Note: the PDK is modified. The flow below ran on ASAP7 with modified .lib files, in which the cells' delays, pin capacitances and power were randomly rescaled. The results are therefore not those of the original ASAP7. The other PDK files (.lef, .gds, wire RC) are unchanged.

File: src/rtl/tc_timer_pkg.sv
// Shared definitions for the memory-mapped timer/counter: FSM encoding,
// register offsets, CTRL bit positions and mode constants.
package tc_timer_pkg;

   typedef enum logic [1:0] {
      ST_IDLE = 2'd0,
      ST_LOAD = 2'd1,
      ST_CNT  = 2'd2,
      ST_INT  = 2'd3
   } tc_state_e;

   localparam logic [1:0] REG_CTRL   = 2'd0;
   localparam logic [1:0] REG_PRESET = 2'd1;
   localparam logic [1:0] REG_COUNT  = 2'd2;
   localparam logic [1:0] REG_RSVD   = 2'd3;

   localparam int CTRL_W       = 4;
   localparam int CTRL_EN      = 0;
   localparam int CTRL_MODE_LO = 1;
   localparam int CTRL_MODE_HI = 2;
   localparam int CTRL_IM      = 3;

   localparam logic [1:0] MODE_ONESHOT  = 2'b00;
   localparam logic [1:0] MODE_PERIODIC = 2'b01;

   // Per-cycle actions decoded from the FSM state; drives the datapath.
   typedef struct packed {
      logic load;     // COUNT <= PRESET
      logic dec;      // COUNT <= COUNT - 1
      logic fire;     // COUNT <= 0, irq_flag <= 1
      logic rearm;    // periodic expiry: irq_flag <= 0
      logic en_clr;   // one-shot expiry: CTRL.EN <= 0
   } tc_ctl_t;

   function automatic logic is_periodic(input logic [1:0] mode);
      return (mode == MODE_PERIODIC);
   endfunction

endpackage

File: src/rtl/tc_byte_merge.sv
// Per-lane write merge: bit b takes wdata when byteen[b/8] is set, else keeps
// the old value. Width need not be a whole number of bytes.
module tc_byte_merge
   import tc_timer_pkg::*;
#(
   parameter int W  = 32,
   parameter int NB = (W + 7) / 8
)
(
   input  logic [W-1:0]  i_old,
   input  logic [W-1:0]  i_wdata,
   input  logic [NB-1:0] i_byteen,
   output logic [W-1:0]  o_merged
);

   for (genvar b = 0; b < W; b++) begin : g_bit
      assign o_merged[b] = i_byteen[b / 8] ? i_wdata[b] : i_old[b];
   end

endmodule

File: src/rtl/tc_timer.sv
// Memory-mapped down-counter timer with one-shot and periodic modes and a
// maskable interrupt. Reads are combinational for same-cycle M-stage use.
module tc_timer
   import tc_timer_pkg::*;
#(
   parameter logic [31:0] BASE_ADDR = 32'h0000_7F00
)
(
   input  logic        clk,
   input  logic        reset,
   input  logic [31:0] addr,
   input  logic        we,
   input  logic [3:0]  byteen,
   input  logic [31:0] wdata,
   output logic [31:0] rdata,
   output logic        irq,
   output logic [1:0]  dbg_state
);

   tc_state_e          r_state;
   tc_state_e          w_next_state;
   tc_ctl_t            w_ctl;
   logic [CTRL_W-1:0]  r_ctrl;
   logic [31:0]        r_preset;
   logic [31:0]        r_count;
   logic               r_irq_flag;

   logic               w_sel;
   logic               w_wr;
   logic               w_wr_ctrl;
   logic               w_wr_preset;
   logic [CTRL_W-1:0]  w_ctrl_merged;
   logic [31:0]        w_preset_merged;
   logic               w_en;
   logic [1:0]         w_mode;
   logic               w_unused;

   // Word select only; the byte offset within a word plays no part.
   assign w_unused    = ^addr[1:0];
   assign w_sel       = (addr[31:4] == BASE_ADDR[31:4]);
   assign w_wr        = we & w_sel & (|byteen);
   assign w_wr_ctrl   = w_wr & (addr[3:2] == REG_CTRL);
   assign w_wr_preset = w_wr & (addr[3:2] == REG_PRESET);

   assign w_en   = r_ctrl[CTRL_EN];
   assign w_mode = r_ctrl[CTRL_MODE_HI:CTRL_MODE_LO];

   tc_byte_merge #(.W(CTRL_W)) u_ctrl_merge (
      .i_old    (r_ctrl),
      .i_wdata  (wdata[CTRL_W-1:0]),
      .i_byteen (byteen[0:0]),
      .o_merged (w_ctrl_merged)
   );

   tc_byte_merge #(.W(32)) u_preset_merge (
      .i_old    (r_preset),
      .i_wdata  (wdata),
      .i_byteen (byteen),
      .o_merged (w_preset_merged)
   );

   always_ff @(posedge clk) begin
      if (reset) begin
         r_state <= ST_IDLE;
      end else begin
         r_state <= w_next_state;
      end
   end

   always_comb begin
      w_next_state = r_state;
      case (r_state)
         ST_IDLE: if (w_en) w_next_state = ST_LOAD;
         ST_LOAD: w_next_state = ST_CNT;
         ST_CNT: begin
            if (!w_en)                  w_next_state = ST_IDLE;
            else if (r_count <= 32'd1)  w_next_state = ST_INT;
         end
         ST_INT: w_next_state = is_periodic(w_mode) ? ST_LOAD : ST_IDLE;
         default: w_next_state = ST_IDLE;
      endcase
   end

   always_comb begin
      w_ctl        = '0;
      w_ctl.load   = (r_state == ST_LOAD);
      w_ctl.dec    = (r_state == ST_CNT) & w_en & (r_count > 32'd1);
      w_ctl.fire   = (r_state == ST_CNT) & w_en & (r_count <= 32'd1);
      w_ctl.rearm  = (r_state == ST_INT) & is_periodic(w_mode);
      w_ctl.en_clr = (r_state == ST_INT) & ~is_periodic(w_mode);
   end

   // A CPU write to CTRL in the INT cycle overrides the one-shot EN clear.
   always_ff @(posedge clk) begin
      if (reset) begin
         r_ctrl <= '0;
      end else if (w_wr_ctrl) begin
         r_ctrl <= w_ctrl_merged;
      end else if (w_ctl.en_clr) begin
         r_ctrl[CTRL_EN] <= 1'b0;
      end
   end

   always_ff @(posedge clk) begin
      if (reset) begin
         r_preset <= '0;
      end else if (w_wr_preset) begin
         r_preset <= w_preset_merged;
      end
   end

   always_ff @(posedge clk) begin
      if (reset) begin
         r_count <= '0;
      end else if (w_ctl.load) begin
         r_count <= r_preset;
      end else if (w_ctl.dec) begin
         r_count <= r_count - 32'd1;
      end else if (w_ctl.fire) begin
         r_count <= '0;
      end
   end

   // Expiry sets the flag even if software writes in the same cycle.
   always_ff @(posedge clk) begin
      if (reset) begin
         r_irq_flag <= 1'b0;
      end else if (w_ctl.fire) begin
         r_irq_flag <= 1'b1;
      end else if (w_ctl.rearm || w_wr_ctrl || w_wr_preset) begin
         r_irq_flag <= 1'b0;
      end
   end

   always_comb begin
      rdata = '0;
      if (w_sel) begin
         case (addr[3:2])
            REG_CTRL:   rdata = {{(32-CTRL_W){1'b0}}, r_ctrl};
            REG_PRESET: rdata = r_preset;
            REG_COUNT:  rdata = r_count;
            REG_RSVD:   rdata = '0;
            default:    rdata = '0;
         endcase
      end
   end

   assign irq       = r_irq_flag & r_ctrl[CTRL_IM];
   assign dbg_state = r_state;

endmodule

File: config.mk
export PLATFORM = asap7
export DESIGN_NAME = tc_timer
export DESIGN_NICKNAME = d
export VERILOG_FILES = /design/src/rtl/tc_timer_pkg.sv /design/src/rtl/tc_byte_merge.sv /design/src/rtl/tc_timer.sv
export SDC_FILE = /design/constraint.sdc
export NUM_CORES = 1
export LEC_CHECK = 0
export ABC_AREA = 1
export BC_NLDM_LIB_FILES = /design/modified/asap7sc7p5t_AO_RVT_FF_nldm_211120.lib /design/modified/asap7sc7p5t_INVBUF_RVT_FF_nldm_220122.lib /design/modified/asap7sc7p5t_OA_RVT_FF_nldm_211120.lib /design/modified/asap7sc7p5t_SIMPLE_RVT_FF_nldm_211120.lib /design/modified/asap7sc7p5t_SEQ_RVT_FF_nldm_220123.lib
export BUFFER_PORTS_ARGS = -buffer_cell BUFx2_ASAP7_75t_R
export CORE_UTILIZATION = 40
export CORNER = BC
export DETAILED_ROUTE_END_ITERATION = 8
export GPL_ROUTABILITY_DRIVEN = 0
export GPL_TIMING_DRIVEN = 0
export MAX_ROUTING_LAYER = M5
export PLACE_DENSITY_LB_ADDON = 0.2
export SLEW_MARGIN = 15
export SYNTH_ARGS = -nofsm -noshare
export SYNTH_HDL_FRONTEND = slang
export SYNTH_SLANG_ARGS = --single-unit
File: constraint.sdc
# times in ps, capacitances in fF
create_clock -name clk -period 500 [get_ports clk]
set_input_delay 100 -clock clk [delete_from_list [all_inputs] [get_ports clk]]
set_output_delay 100 -clock clk [all_outputs]
set_load 10 [all_outputs]
File: asap7_excerpts/config.mk
# Excerpt of asap7/config.mk
# A value set with ?= is a default, which the design's own settings replace.
export DONT_USE_CELLS          = *x1p*_ASAP7* *xp*_ASAP7*
export DONT_USE_CELLS          += SDF* ICG*
export IO_PLACER_H             ?= M4
export IO_PLACER_V             ?= M5
export PLACE_DENSITY ?= 0.60
export MIN_ROUTING_LAYER       ?= M2
export MIN_CLK_ROUTING_LAYER   ?= M4
export MAX_ROUTING_LAYER       ?= M7
File: asap7_excerpts/tech.lef
# Excerpt of asap7/lef/asap7_tech_1x_201209.lef
LAYER M2
  TYPE ROUTING ;
  DIRECTION HORIZONTAL ;
  WIDTH 0.018 ;
  PITCH 0.045 0.036 ;
END M2
LAYER M3
  TYPE ROUTING ;
  DIRECTION VERTICAL ;
  PITCH 0.036 ;
  WIDTH 0.018 ;
END M3
LAYER M4
  TYPE ROUTING ;
  DIRECTION HORIZONTAL ;
  PITCH 0.048 ;
  WIDTH 0.024 ;
END M4
LAYER M5
  TYPE ROUTING ;
  DIRECTION VERTICAL ;
  PITCH 0.048 ;
  WIDTH 0.024 ;
END M5
LAYER M6
  TYPE ROUTING ;
  DIRECTION HORIZONTAL ;
  PITCH 0.064 ;
  WIDTH 0.032 ;
END M6
LAYER M7
  TYPE ROUTING ;
  DIRECTION VERTICAL ;
  PITCH 0.064 ;
  WIDTH 0.032 ;
  TYPE ROUTING ;
  DIRECTION VERTICAL ;
END M7
# Excerpt of asap7/lef/asap7sc7p5t_28_R_1x_220121a.lef
SITE asap7sc7p5t
  CLASS CORE ;
  SIZE 0.054 BY 0.270 ;
END asap7sc7p5t
File: asap7_excerpts/setRC.tcl
# Excerpt of asap7/setRC.tcl
# kohm/um and fF/um, for estimates until the routed wires are extracted.
set_layer_rc -layer M2 -resistance 4.62311E-02 -capacitance 1.84542E-01
set_layer_rc -layer M3 -resistance 3.63251E-02 -capacitance 1.53955E-01
set_layer_rc -layer M4 -resistance 2.03083E-02 -capacitance 1.89434E-01
set_layer_rc -layer M5 -resistance 1.93005E-02 -capacitance 1.71593E-01
set_layer_rc -layer M6 -resistance 1.18619E-02 -capacitance 1.76146E-01
set_layer_rc -layer M7 -resistance 1.25311E-02 -capacitance 1.47030E-01
set_wire_rc -signal -resistance 3.23151E-02 -capacitance 1.73323E-01
set_wire_rc -clock -resistance 5.13971E-02 -capacitance 1.44549E-01
File: asap7_excerpts/modified/cells.lib
/* modified .lib: these are not the original PDK's values */
/* Excerpt of the modified library that the flow read. It holds, for a selection of cell families,
   the type with the most total area after synthesis. Some cells of the worst setup path after
   synthesis are included. Some of that path's arcs have their delay table, with only the index
   points near the path's slews and loads. The other tables are samples, cut to their first index
   points. All files have the units and conditions of the first. Everything else is left out. */
/* /design/modified/asap7sc7p5t_AO_RVT_FF_nldm_211120.lib (modified) */
library (asap7sc7p5t_AO_RVT_FF_nldm_211120) {
  delay_model : table_lookup;
  capacitive_load_unit (1,ff);
  leakage_power_unit : "1pW";
  time_unit : "1ps";
  voltage_unit : "1V";
  input_threshold_pct_fall : 50;
  input_threshold_pct_rise : 50;
  nom_voltage : 0.77;
  output_threshold_pct_fall : 50;
  output_threshold_pct_rise : 50;
  slew_lower_threshold_pct_fall : 10;
  slew_lower_threshold_pct_rise : 10;
  slew_upper_threshold_pct_fall : 90;
  slew_upper_threshold_pct_rise : 90;
  lu_table_template (delay_template_7x7_x1) {
    variable_1 : input_net_transition;
    variable_2 : total_output_net_capacitance;
  }
  cell (AOI21x1_ASAP7_75t_R) {
    area : 0.11664;
    leakage_power () {
      value : 37.1646;
    }
    pin (Y) {
      direction : output;
      function : "(!A1 * !B) + (!A2 * !B)";
      timing () {
        related_pin : "A1";
        timing_sense : negative_unate;
        timing_type : combinational;
        cell_rise (delay_template_7x7_x1) {
          index_1 ("5, 10");
          index_2 ("0.36, 0.72, 1.44");
          values ( \
            "4.89387, 5.74358, 7.36257", \
            "5.66485, 6.60946, 8.2565" \
          );
        }
      }
    }
    pin (A1) {
      direction : input;
      capacitance : 0.867853;
    }
    pin (A2) {
      direction : input;
      capacitance : 0.762839;
    }
    pin (B) {
      direction : input;
      capacitance : 0.869134;
    }
  }
}
/* /design/modified/asap7sc7p5t_INVBUF_RVT_FF_nldm_220122.lib (modified) */
library (asap7sc7p5t_INVBUF_RVT_FF_nldm_211120) {
  lu_table_template (delay_template_7x7_x1) {
    variable_1 : input_net_transition;
    variable_2 : total_output_net_capacitance;
  }
  cell (BUFx2_ASAP7_75t_R) {
    area : 0.0729;
    leakage_power () {
      value : 47.8382;
    }
    pin (Y) {
      direction : output;
      function : "A";
    }
    pin (A) {
      direction : input;
      capacitance : 0.398159;
    }
  }
  cell (BUFx3_ASAP7_75t_R) {
    area : 0.08748;
    pin (Y) {
      direction : output;
      function : "A";
      timing () {
        related_pin : "A";
        timing_sense : positive_unate;
        timing_type : combinational;
        cell_rise (delay_template_7x7_x1) {
          index_1 ("10, 20");
          index_2 ("1.44, 2.88, 5.76");
          values ( \
            "13.5216, 15.2209, 18.1943", \
            "16.3003, 18.0199, 21.0062" \
          );
        }
      }
    }
    pin (A) {
      direction : input;
      capacitance : 0.478524;
    }
  }
  cell (INVx1_ASAP7_75t_R) {
    area : 0.04374;
    leakage_power () {
      value : 22.8313;
    }
    pin (Y) {
      direction : output;
      function : "!A";
    }
    pin (A) {
      direction : input;
      capacitance : 0.560647;
    }
  }
  cell (INVx2_ASAP7_75t_R) {
    area : 0.05832;
    pin (Y) {
      direction : output;
      function : "!A";
      timing () {
        related_pin : "A";
        timing_sense : negative_unate;
        timing_type : combinational;
        cell_rise (delay_template_7x7_x1) {
          index_1 ("10, 20, 40");
          index_2 ("1.44, 2.88");
          values ( \
            "8.16069, 11.0881", \
            "10.7366, 14.6418", \
            "14.2714, 19.4364" \
          );
        }
      }
    }
    pin (A) {
      direction : input;
      capacitance : 1.08277;
    }
  }
}
/* /design/modified/asap7sc7p5t_OA_RVT_FF_nldm_211120.lib (modified) */
library (asap7sc7p5t_OA_RVT_FF_nldm_211120) {
  lu_table_template (delay_template_7x7_x1) {
    variable_1 : input_net_transition;
    variable_2 : total_output_net_capacitance;
  }
  cell (OAI21x1_ASAP7_75t_R) {
    area : 0.11664;
    leakage_power () {
      value : 66.8495;
    }
    pin (Y) {
      direction : output;
      function : "(!A1 * !A2) + (!B)";
      timing () {
        related_pin : "A1";
        timing_sense : negative_unate;
        timing_type : combinational;
        cell_rise (delay_template_7x7_x1) {
          index_1 ("5, 10, 20");
          index_2 ("0.72, 1.44");
          values ( \
            "6.40424, 8.01363", \
            "7.6688, 9.25294", \
            "9.7792, 11.7386" \
          );
        }
      }
    }
    pin (A1) {
      direction : input;
      capacitance : 1.04094;
    }
    pin (A2) {
      direction : input;
      capacitance : 0.906293;
    }
    pin (B) {
      direction : input;
      capacitance : 1.15827;
    }
  }
}
/* /design/modified/asap7sc7p5t_SIMPLE_RVT_FF_nldm_211120.lib (modified) */
library (asap7sc7p5t_SIMPLE_RVT_FF_nldm_250407) {
  lu_table_template (delay_template_7x7) {
    variable_1 : input_net_transition;
    variable_2 : total_output_net_capacitance;
  }
  power_lut_template (power_template_7x7) {
    variable_1 : input_transition_time;
    variable_2 : total_output_net_capacitance;
  }
  cell (AND3x1_ASAP7_75t_R) {
    area : 0.08748;
    cell_leakage_power : 44.4928;
    leakage_power () {
      value : 44.4928;
    }
    pin (Y) {
      direction : output;
      function : "(A * B * C)";
      timing () {
        related_pin : "A";
        timing_sense : positive_unate;
        timing_type : combinational;
        cell_rise (delay_template_7x7) {
          index_1 ("10, 20");
          index_2 ("2.88, 5.76, 11.52, 23.04");
          values ( \
            "29.4601, 39.148, 57.6148, 94.1725", \
            "32.5595, 42.2418, 60.7268, 97.2798" \
          );
        }
      }
    }
    pin (A) {
      direction : input;
      capacitance : 0.542257;
    }
    pin (B) {
      direction : input;
      capacitance : 0.508331;
    }
    pin (C) {
      direction : input;
      capacitance : 0.535696;
    }
  }
  cell (NAND2x1_ASAP7_75t_R) {
    area : 0.08748;
    cell_leakage_power : 47.4648;
    leakage_power () {
      value : 47.4648;
    }
    pin (Y) {
      direction : output;
      function : "(!A) + (!B)";
      timing () {
        related_pin : "A";
        timing_sense : negative_unate;
        timing_type : combinational;
        cell_fall (delay_template_7x7) {
          index_1 ("5, 10");
          index_2 ("1.44, 2.88, 5.76");
          values ( \
            "6.30891, 8.89143, 14.003", \
            "7.20894, 9.82608, 14.9653" \
          );
        }
      }
      internal_power () {
        related_pin : "B";
        rise_power (power_template_7x7) {
          index_1 ("5, 10, 20");
          index_2 ("0.72, 1.44");
          values ( \
            "0.282301, 0.308647", \
            "0.257475, 0.280333", \
            "0.248699, 0.262373" \
          );
        }
      }
    }
    pin (A) {
      direction : input;
      capacitance : 1.03582;
    }
    pin (B) {
      direction : input;
      capacitance : 1.03733;
    }
  }
  cell (NOR2x1_ASAP7_75t_R) {
    area : 0.08748;
    cell_leakage_power : 31.6523;
    leakage_power () {
      value : 31.6523;
    }
    pin (Y) {
      direction : output;
      function : "(!A * !B)";
      timing () {
        related_pin : "A";
        timing_sense : negative_unate;
        timing_type : combinational;
        cell_rise (delay_template_7x7) {
          index_1 ("5, 10, 20");
          index_2 ("0.72, 1.44, 2.88");
          values ( \
            "5.56019, 7.10824, 10.136", \
            "6.55892, 8.15638, 11.1993", \
            "7.8456, 9.75021, 13.1314" \
          );
        }
      }
      timing () {
        related_pin : "B";
        timing_sense : negative_unate;
        timing_type : combinational;
        cell_rise (delay_template_7x7) {
          index_1 ("5, 10");
          index_2 ("2.88, 5.76");
          values ( \
            "9.49328, 15.5104", \
            "10.729, 16.7687" \
          );
        }
      }
      internal_power () {
        related_pin : "B";
        rise_power (power_template_7x7) {
          index_1 ("5, 10, 20");
          index_2 ("0.72, 1.44");
          values ( \
            "1.10145, 1.1269", \
            "1.07315, 1.09426", \
            "1.06815, 1.07886" \
          );
        }
      }
    }
    pin (A) {
      direction : input;
      capacitance : 1.10033;
    }
    pin (B) {
      direction : input;
      capacitance : 1.11523;
    }
  }
  cell (OR4x1_ASAP7_75t_R) {
    area : 0.10206;
    cell_leakage_power : 35.5109;
    leakage_power () {
      value : 35.5109;
    }
    pin (Y) {
      direction : output;
      function : "(A) + (B) + (C) + (D)";
      timing () {
        related_pin : "A";
        timing_sense : positive_unate;
        timing_type : combinational;
        cell_rise (delay_template_7x7) {
          index_1 ("5, 10");
          index_2 ("0.72, 1.44");
          values ( \
            "11.4788, 13.8488", \
            "13.1189, 15.4918" \
          );
        }
      }
    }
    pin (A) {
      direction : input;
      capacitance : 0.617514;
    }
    pin (B) {
      direction : input;
      capacitance : 0.576826;
    }
    pin (C) {
      direction : input;
      capacitance : 0.575594;
    }
    pin (D) {
      direction : input;
      capacitance : 0.592616;
    }
  }
  cell (XOR2x2_ASAP7_75t_R) {
    area : 0.16038;
    cell_leakage_power : 74.1284;
    leakage_power () {
      value : 74.1284;
    }
    pin (Y) {
      direction : output;
      function : "(A * !B) + (!A * B)";
      timing () {
        related_pin : "A";
        timing_sense : non_unate;
        timing_type : combinational;
        cell_rise (delay_template_7x7) {
          index_1 ("5, 10");
          index_2 ("1.44, 2.88");
          values ( \
            "28.8692, 32.1002", \
            "30.703, 33.9391" \
          );
        }
      }
    }
    pin (A) {
      direction : input;
      capacitance : 0.726953;
    }
    pin (B) {
      direction : input;
      capacitance : 0.78967;
    }
  }
}
/* /design/modified/asap7sc7p5t_SEQ_RVT_FF_nldm_220123.lib (modified) */
library (asap7sc7p5t_SEQ_RVT_FF_nldm_220123) {
  lu_table_template (delay_template_7x7) {
    variable_1 : input_net_transition;
    variable_2 : total_output_net_capacitance;
  }
  power_lut_template (passive_power_template_7x1) {
    variable_1 : input_transition_time;
  }
  cell (DFFHQNx1_ASAP7_75t_R) {
    area : 0.2916;
    leakage_power () {
      value : 75.349;
    }
    pin (QN) {
      direction : output;
      function : "IQN";
      timing () {
        related_pin : "CLK";
        timing_sense : non_unate;
        timing_type : rising_edge;
        cell_rise (delay_template_7x7) {
          index_1 ("5, 10, 20");
          index_2 ("0.72, 1.44");
          values ( \
            "34.7675, 38.1988", \
            "36.3876, 39.7779", \
            "39.0285, 42.4618" \
          );
        }
      }
    }
    pin (CLK) {
      direction : input;
      capacitance : 0.365407;
      internal_power () {
        when : "(!D * !QN)";
        fall_power (passive_power_template_7x1) {
          index_1 ("5, 10");
          values ( \
            "1.04381, 1.03539" \
          );
        }
      }
    }
    pin (D) {
      direction : input;
      capacitance : 0.434945;
    }
    ff (IQN,IQNN) {
      clocked_on : "CLK";
      next_state : "!D";
    }
  }
}
The following results are with the modified .lib, not the original.
## Cells and area after synthesis, for the excerpt's cell types

Instances and area:

| cell | number | area (sq um) |
|---|---|---|
| DFFHQNx1 | 71 | 20.704 |
| NOR2x1 | 104 | 9.098 |
| NAND2x1 | 68 | 5.949 |
| OAI21x1 | 50 | 5.832 |
| AOI21x1 | 40 | 4.666 |
| INVx1 | 87 | 3.805 |
| AND3x1 | 29 | 2.537 |
| BUFx2 | 24 | 1.750 |
| XOR2x2 | 7 | 1.123 |
| INVx2 | 14 | 0.816 |
| BUFx3 | 5 | 0.437 |
| OR4x1 | 1 | 0.102 |
| other types (21) | 186 | 26.346 |
| all cells | 686 | 83.164 |

## Slew, load and delay along the worst setup path after synthesis

Ideal clock, no wire load.

| start of the path | value |
|---|---|
| path type | input to output |
| input arrival | 100.0 ps |

Arcs:

| cell | arc | edge in and out | input slew (ps) | fanout | load capacitance (fF) | cell delay (ps) | arrival at the output (ps) |
|---|---|---|---|---|---|---|---|
| NOR2x1 | A to Y | fall to rise | 0.0 | 1 | 1.04 | 5.2 | 105.2 |
| NAND2x1 | A to Y | rise to fall | 7.2 | 3 | 3.64 | 10.7 | 115.9 |
| INVx2 | A to Y | fall to rise | 16.8 | 1 | 1.04 | 8.9 | 124.8 |
| NAND2x1 | B to Y | rise to fall | 10.1 | 1 | 1.11 | 6.4 | 131.1 |
| NOR2x1 | B to Y | fall to rise | 7.9 | 2 | 3.24 | 11.0 | 142.1 |
| BUFx3 | A to Y | rise to rise | 18.2 | 10 | 5.29 | 20.0 | 162.1 |
| BUFx3 | A to Y | rise to rise | 14.4 | 10 | 5.42 | 19.1 | 181.2 |
| AND3x1 | A to Y | rise to rise | 14.5 | 1 | 10.00 | 54.1 | 235.3 |

| end of the path | value |
|---|---|
| data arrival time | 235.3 ps |
| data required time | 400.0 ps |
| setup slack | 164.7 ps |

The following results are with the modified .lib, not the original.
==> summary.txt <==
Run status
  – Outcome: finished, final reports clean

Global route
  – GR Util All Layers: a little under an eighth
  – Gr ovfl total: 0
  – Largest net degree at the start of global routing: 12
  – First-pass GRT wire length: just over 3 mm
  – Vias in the first global route: ~6,000

Worst setup path
  – Top delay family on crit path: buffers and inverters
  – CP startpoint kind: primary input
  – CP required: 400 ps
  – CP Cell Sequence: BUFx2 > INVx1 > NOR2x2 > INVx2 > OAI22x1 > AO21x1 > AND2x2 > BUFx2
  – Reg2reg setup slack: roughly 300 ps
  – Critical R2R Capture: r_count[24]$_SDFFE_PP0P_
  – CP peak stage delay: approximately 40 ps
  – Worst r2r src: dbg_state[0]$_SDFFE_PP0P_
  – CP Max Fanout: 9
  – Worst Path Arrival: 262 ps
  – Worst Setup Path Type: in2out
  – Worst setup EP type: primary output
  – Most Frequent Cell on Critical Path: BUFx2
  – Worst Path Buf+Inv: 4
  – Slowest cell on crit path: INVx2
  – R2R depth: 7

STA
  – Fin crit period: 362 ps
  – Clock skew: about 2.6 ps
  – Slew @ Worst Pin: around 63 ps
  – Part of the cycle the worst path needs: about 72%
  – Slew headroom: around four fifths
  – Fin. Hold Viols: 0
  – Max Fclk: about 2.8 GHz
  – Pins Over Slew Limit: 0
  – Setup Viol. Count Final: 0
  – RSZ-0062 raised after global routing: false
  – Setup TNS: 0 ps

Synth
  – Mean Syn Cell Area: 0.121 sq um
  – Top-count cell post-synth: NOR2x1
  – Syn Nets: 757
  – Synth Register Bits: 71
  – Leading area contributor after synthesis: DFFHQNx1
  – Ranking of synthesized cells by area: DFFHQNx1 25%, NOR2x1 11%, NAND2x1 7.2%
  – Seq/Total Area, Yosys: approximately a quarter
  – Synthesized cell area: ~83 sq um
  – Count of cell types in the netlist: 33
  – Synth top area share: between 20% and 30%
  – Syn Inst Count: between 600 and 700
  – Asr flop ratio synth: 0%
  – Ys Warns: 1
  – Commonest cells post-synth: 104 x NOR2x1, 87 x INVx1, 71 x DFFHQNx1
  – Main synth FF type: DFFHQNx1

Detailed routing
  – WL per Instance: 2.16 microns
  – Pre-antenna DRT Iters: 4
  – Starting DRT DRC Count: 71
  – DRC: 0
  – Total Routed Length: between 1.5 and 2 mm
  – Routed Antenna Nets: 0
  – Via density: 6.77
  – Via count: approximately 6,200

Clock network
  – Hold_buf cts: 0
  – Clock Latency Late Sink: between 40 and 50 ps
  – Inserted Clock Buffers: 9
  – CTS tree: built
  – H-tree depth: 3
  – Setup bufs post-CTS: 0
  – Clock slew at reported path FFs: between 10 and 15 ps
  – Root buf cell: BUFx4
  – Clock sinks: 71
  – Post_cts resized: 0
  – Longest Clk Path Bufs: 2

Placed design
  – DPL Wire Length: 1.59 mm
  – I/O Buffers: roughly 100

Floorplanning
  – Io pins: roughly 110
  – Core Footprint: 206 sq um
  – DIE WIDTH: 16.4 microns
  – Initial core utilization: between 40% and 50%
  – Die Area: about 270 sq um
  – DIE HEIGHT: ~16 microns
  – Row count: 53

Power
  – Total chip power: between 0.0005 and 0.0006 W
  – Power Dens Cells: 5580 nW/um^2
  – Lkg Pwr: 36.7 nW
  – Peak supply drop: 2500 uV

Hold path
  – Hold Crit Start: r_ctrl[2]$_SDFFE_PP0P_
  – Hold depth: 2
  – Worst Hold Class: reg2reg
  – Worst min-delay path endpoint: r_ctrl[2]$_SDFFE_PP0P_

Cells and area
  – # diodes: 0
  – Layout area overhead: 14.8%
  – Filler cell count: between 1,000 and 1,500
  – Proportion of layout cells with a drive suffix above 1: a little under a third
  – Nets: just under 900

Run
  – Max-cap violations: 0
==> sequential cells by signal, indices dropped and copies added, names as in the netlist <==
register and flops:
r_count 32, r_preset 32, r_ctrl 4, r_irq_flag 1, dbg_state 2
==> worst max path at each step <==
| stage | from | endpoint | slack (ps) | cells past startpoint |
|---|---|---|---|---|
| final | addr[2] | rdata[1] | 138 | 8 |
| after global routing | addr[30] | rdata[28] | 132 | 8 |
| after CTS | addr[2] | rdata[1] | 138 | 8 |
| after detailed placement | addr[30] | rdata[28] | 138 | 8 |
| after global placement | addr[2] | rdata[1] | 139 | 8 |
| after floorplan | addr[26] | rdata[11] | 165 | 8 |
==> through the flow <==
stage	util [%]	cells	instance area [sq um]	hold WS (ps)	setup slack, ps
after floorplan	-	686	83.2	38.6	165
after global placement	45.5	893	93.6	39.9	139
after detailed placement	45.5	893	93.6	40.5	138
after CTS	46.4	908	95.4	41.0	138
after global routing	46.4	908	95.4	42.5	132
final	46.4	908	95.4	41.5	138
==> routing by layer <==
layer,vias up,global-route usage [%],wire length [microns]
M2,3313,21.0,788
M6,0,-,0
M1,2454,-,-
M4,69,1.92,124
M7,-,-,0
M5,0,2.93,88
M3,315,18.7,961
==> cells by family after synthesis <==
group,after synthesis,share of synthesized area (%)
AO/OA/AOI/OAI,180,25.9
XOR/XNOR,9,1.77
AND/OR/NAND/NOR,287,37.7
buffers and inverters,139,9.77
flip-flops,71,24.9
==> layout by cell type (no fill, tap or decap), drive strengths merged <==
cell / instances
AO21: 12
AND4: 1
OR3: 1
OAI22: 3
OA21: 12
AOI211: 1
AO22: 31
OAI21: 50
BUF: 150
XOR2: 9
INV: 105
AOI21: 40
NOR2: 142
AND2: 11
AO32: 13
OR4: 1
AND3: 29
DFFHQN: 71
AOI22: 16
OA211: 2
NOR3: 18
NAND2: 73
NAND3: 11
==> power by group <==
part	switching, W	total, W	internal [W]	leakage, nW
Sequential	0.000000000152	0.000306	0.000306	5.86
Combinational	0.0000208	0.0000412	0.0000203	30.0
Clock	0.0000613	0.000186	0.000124	0.817
==> worst reg2reg max path, stage delays in order, from the launching register on <==
cell and delay [ps]:
DFFHQNx1 50, INVx2 28, NAND2x1 12, INVx1 15, BUFx3 25, BUFx2 34, AOI22x1 16, AOI21x1 8
==> final cells by class <==
cell class	count	area [sq um]	area share [%]
buffer	36	3.32	3.48
clock buffer	13	1.71	1.79
clock inverter	2	0.117	0.122
inverter	103	4.80	5.03
multi-input combinational	476	54.3	56.9
sequential	71	20.7	21.7
tap	106	3.09	3.24
timing repair buffer	101	7.36	7.71
Power figures use the tool's default switching activity.
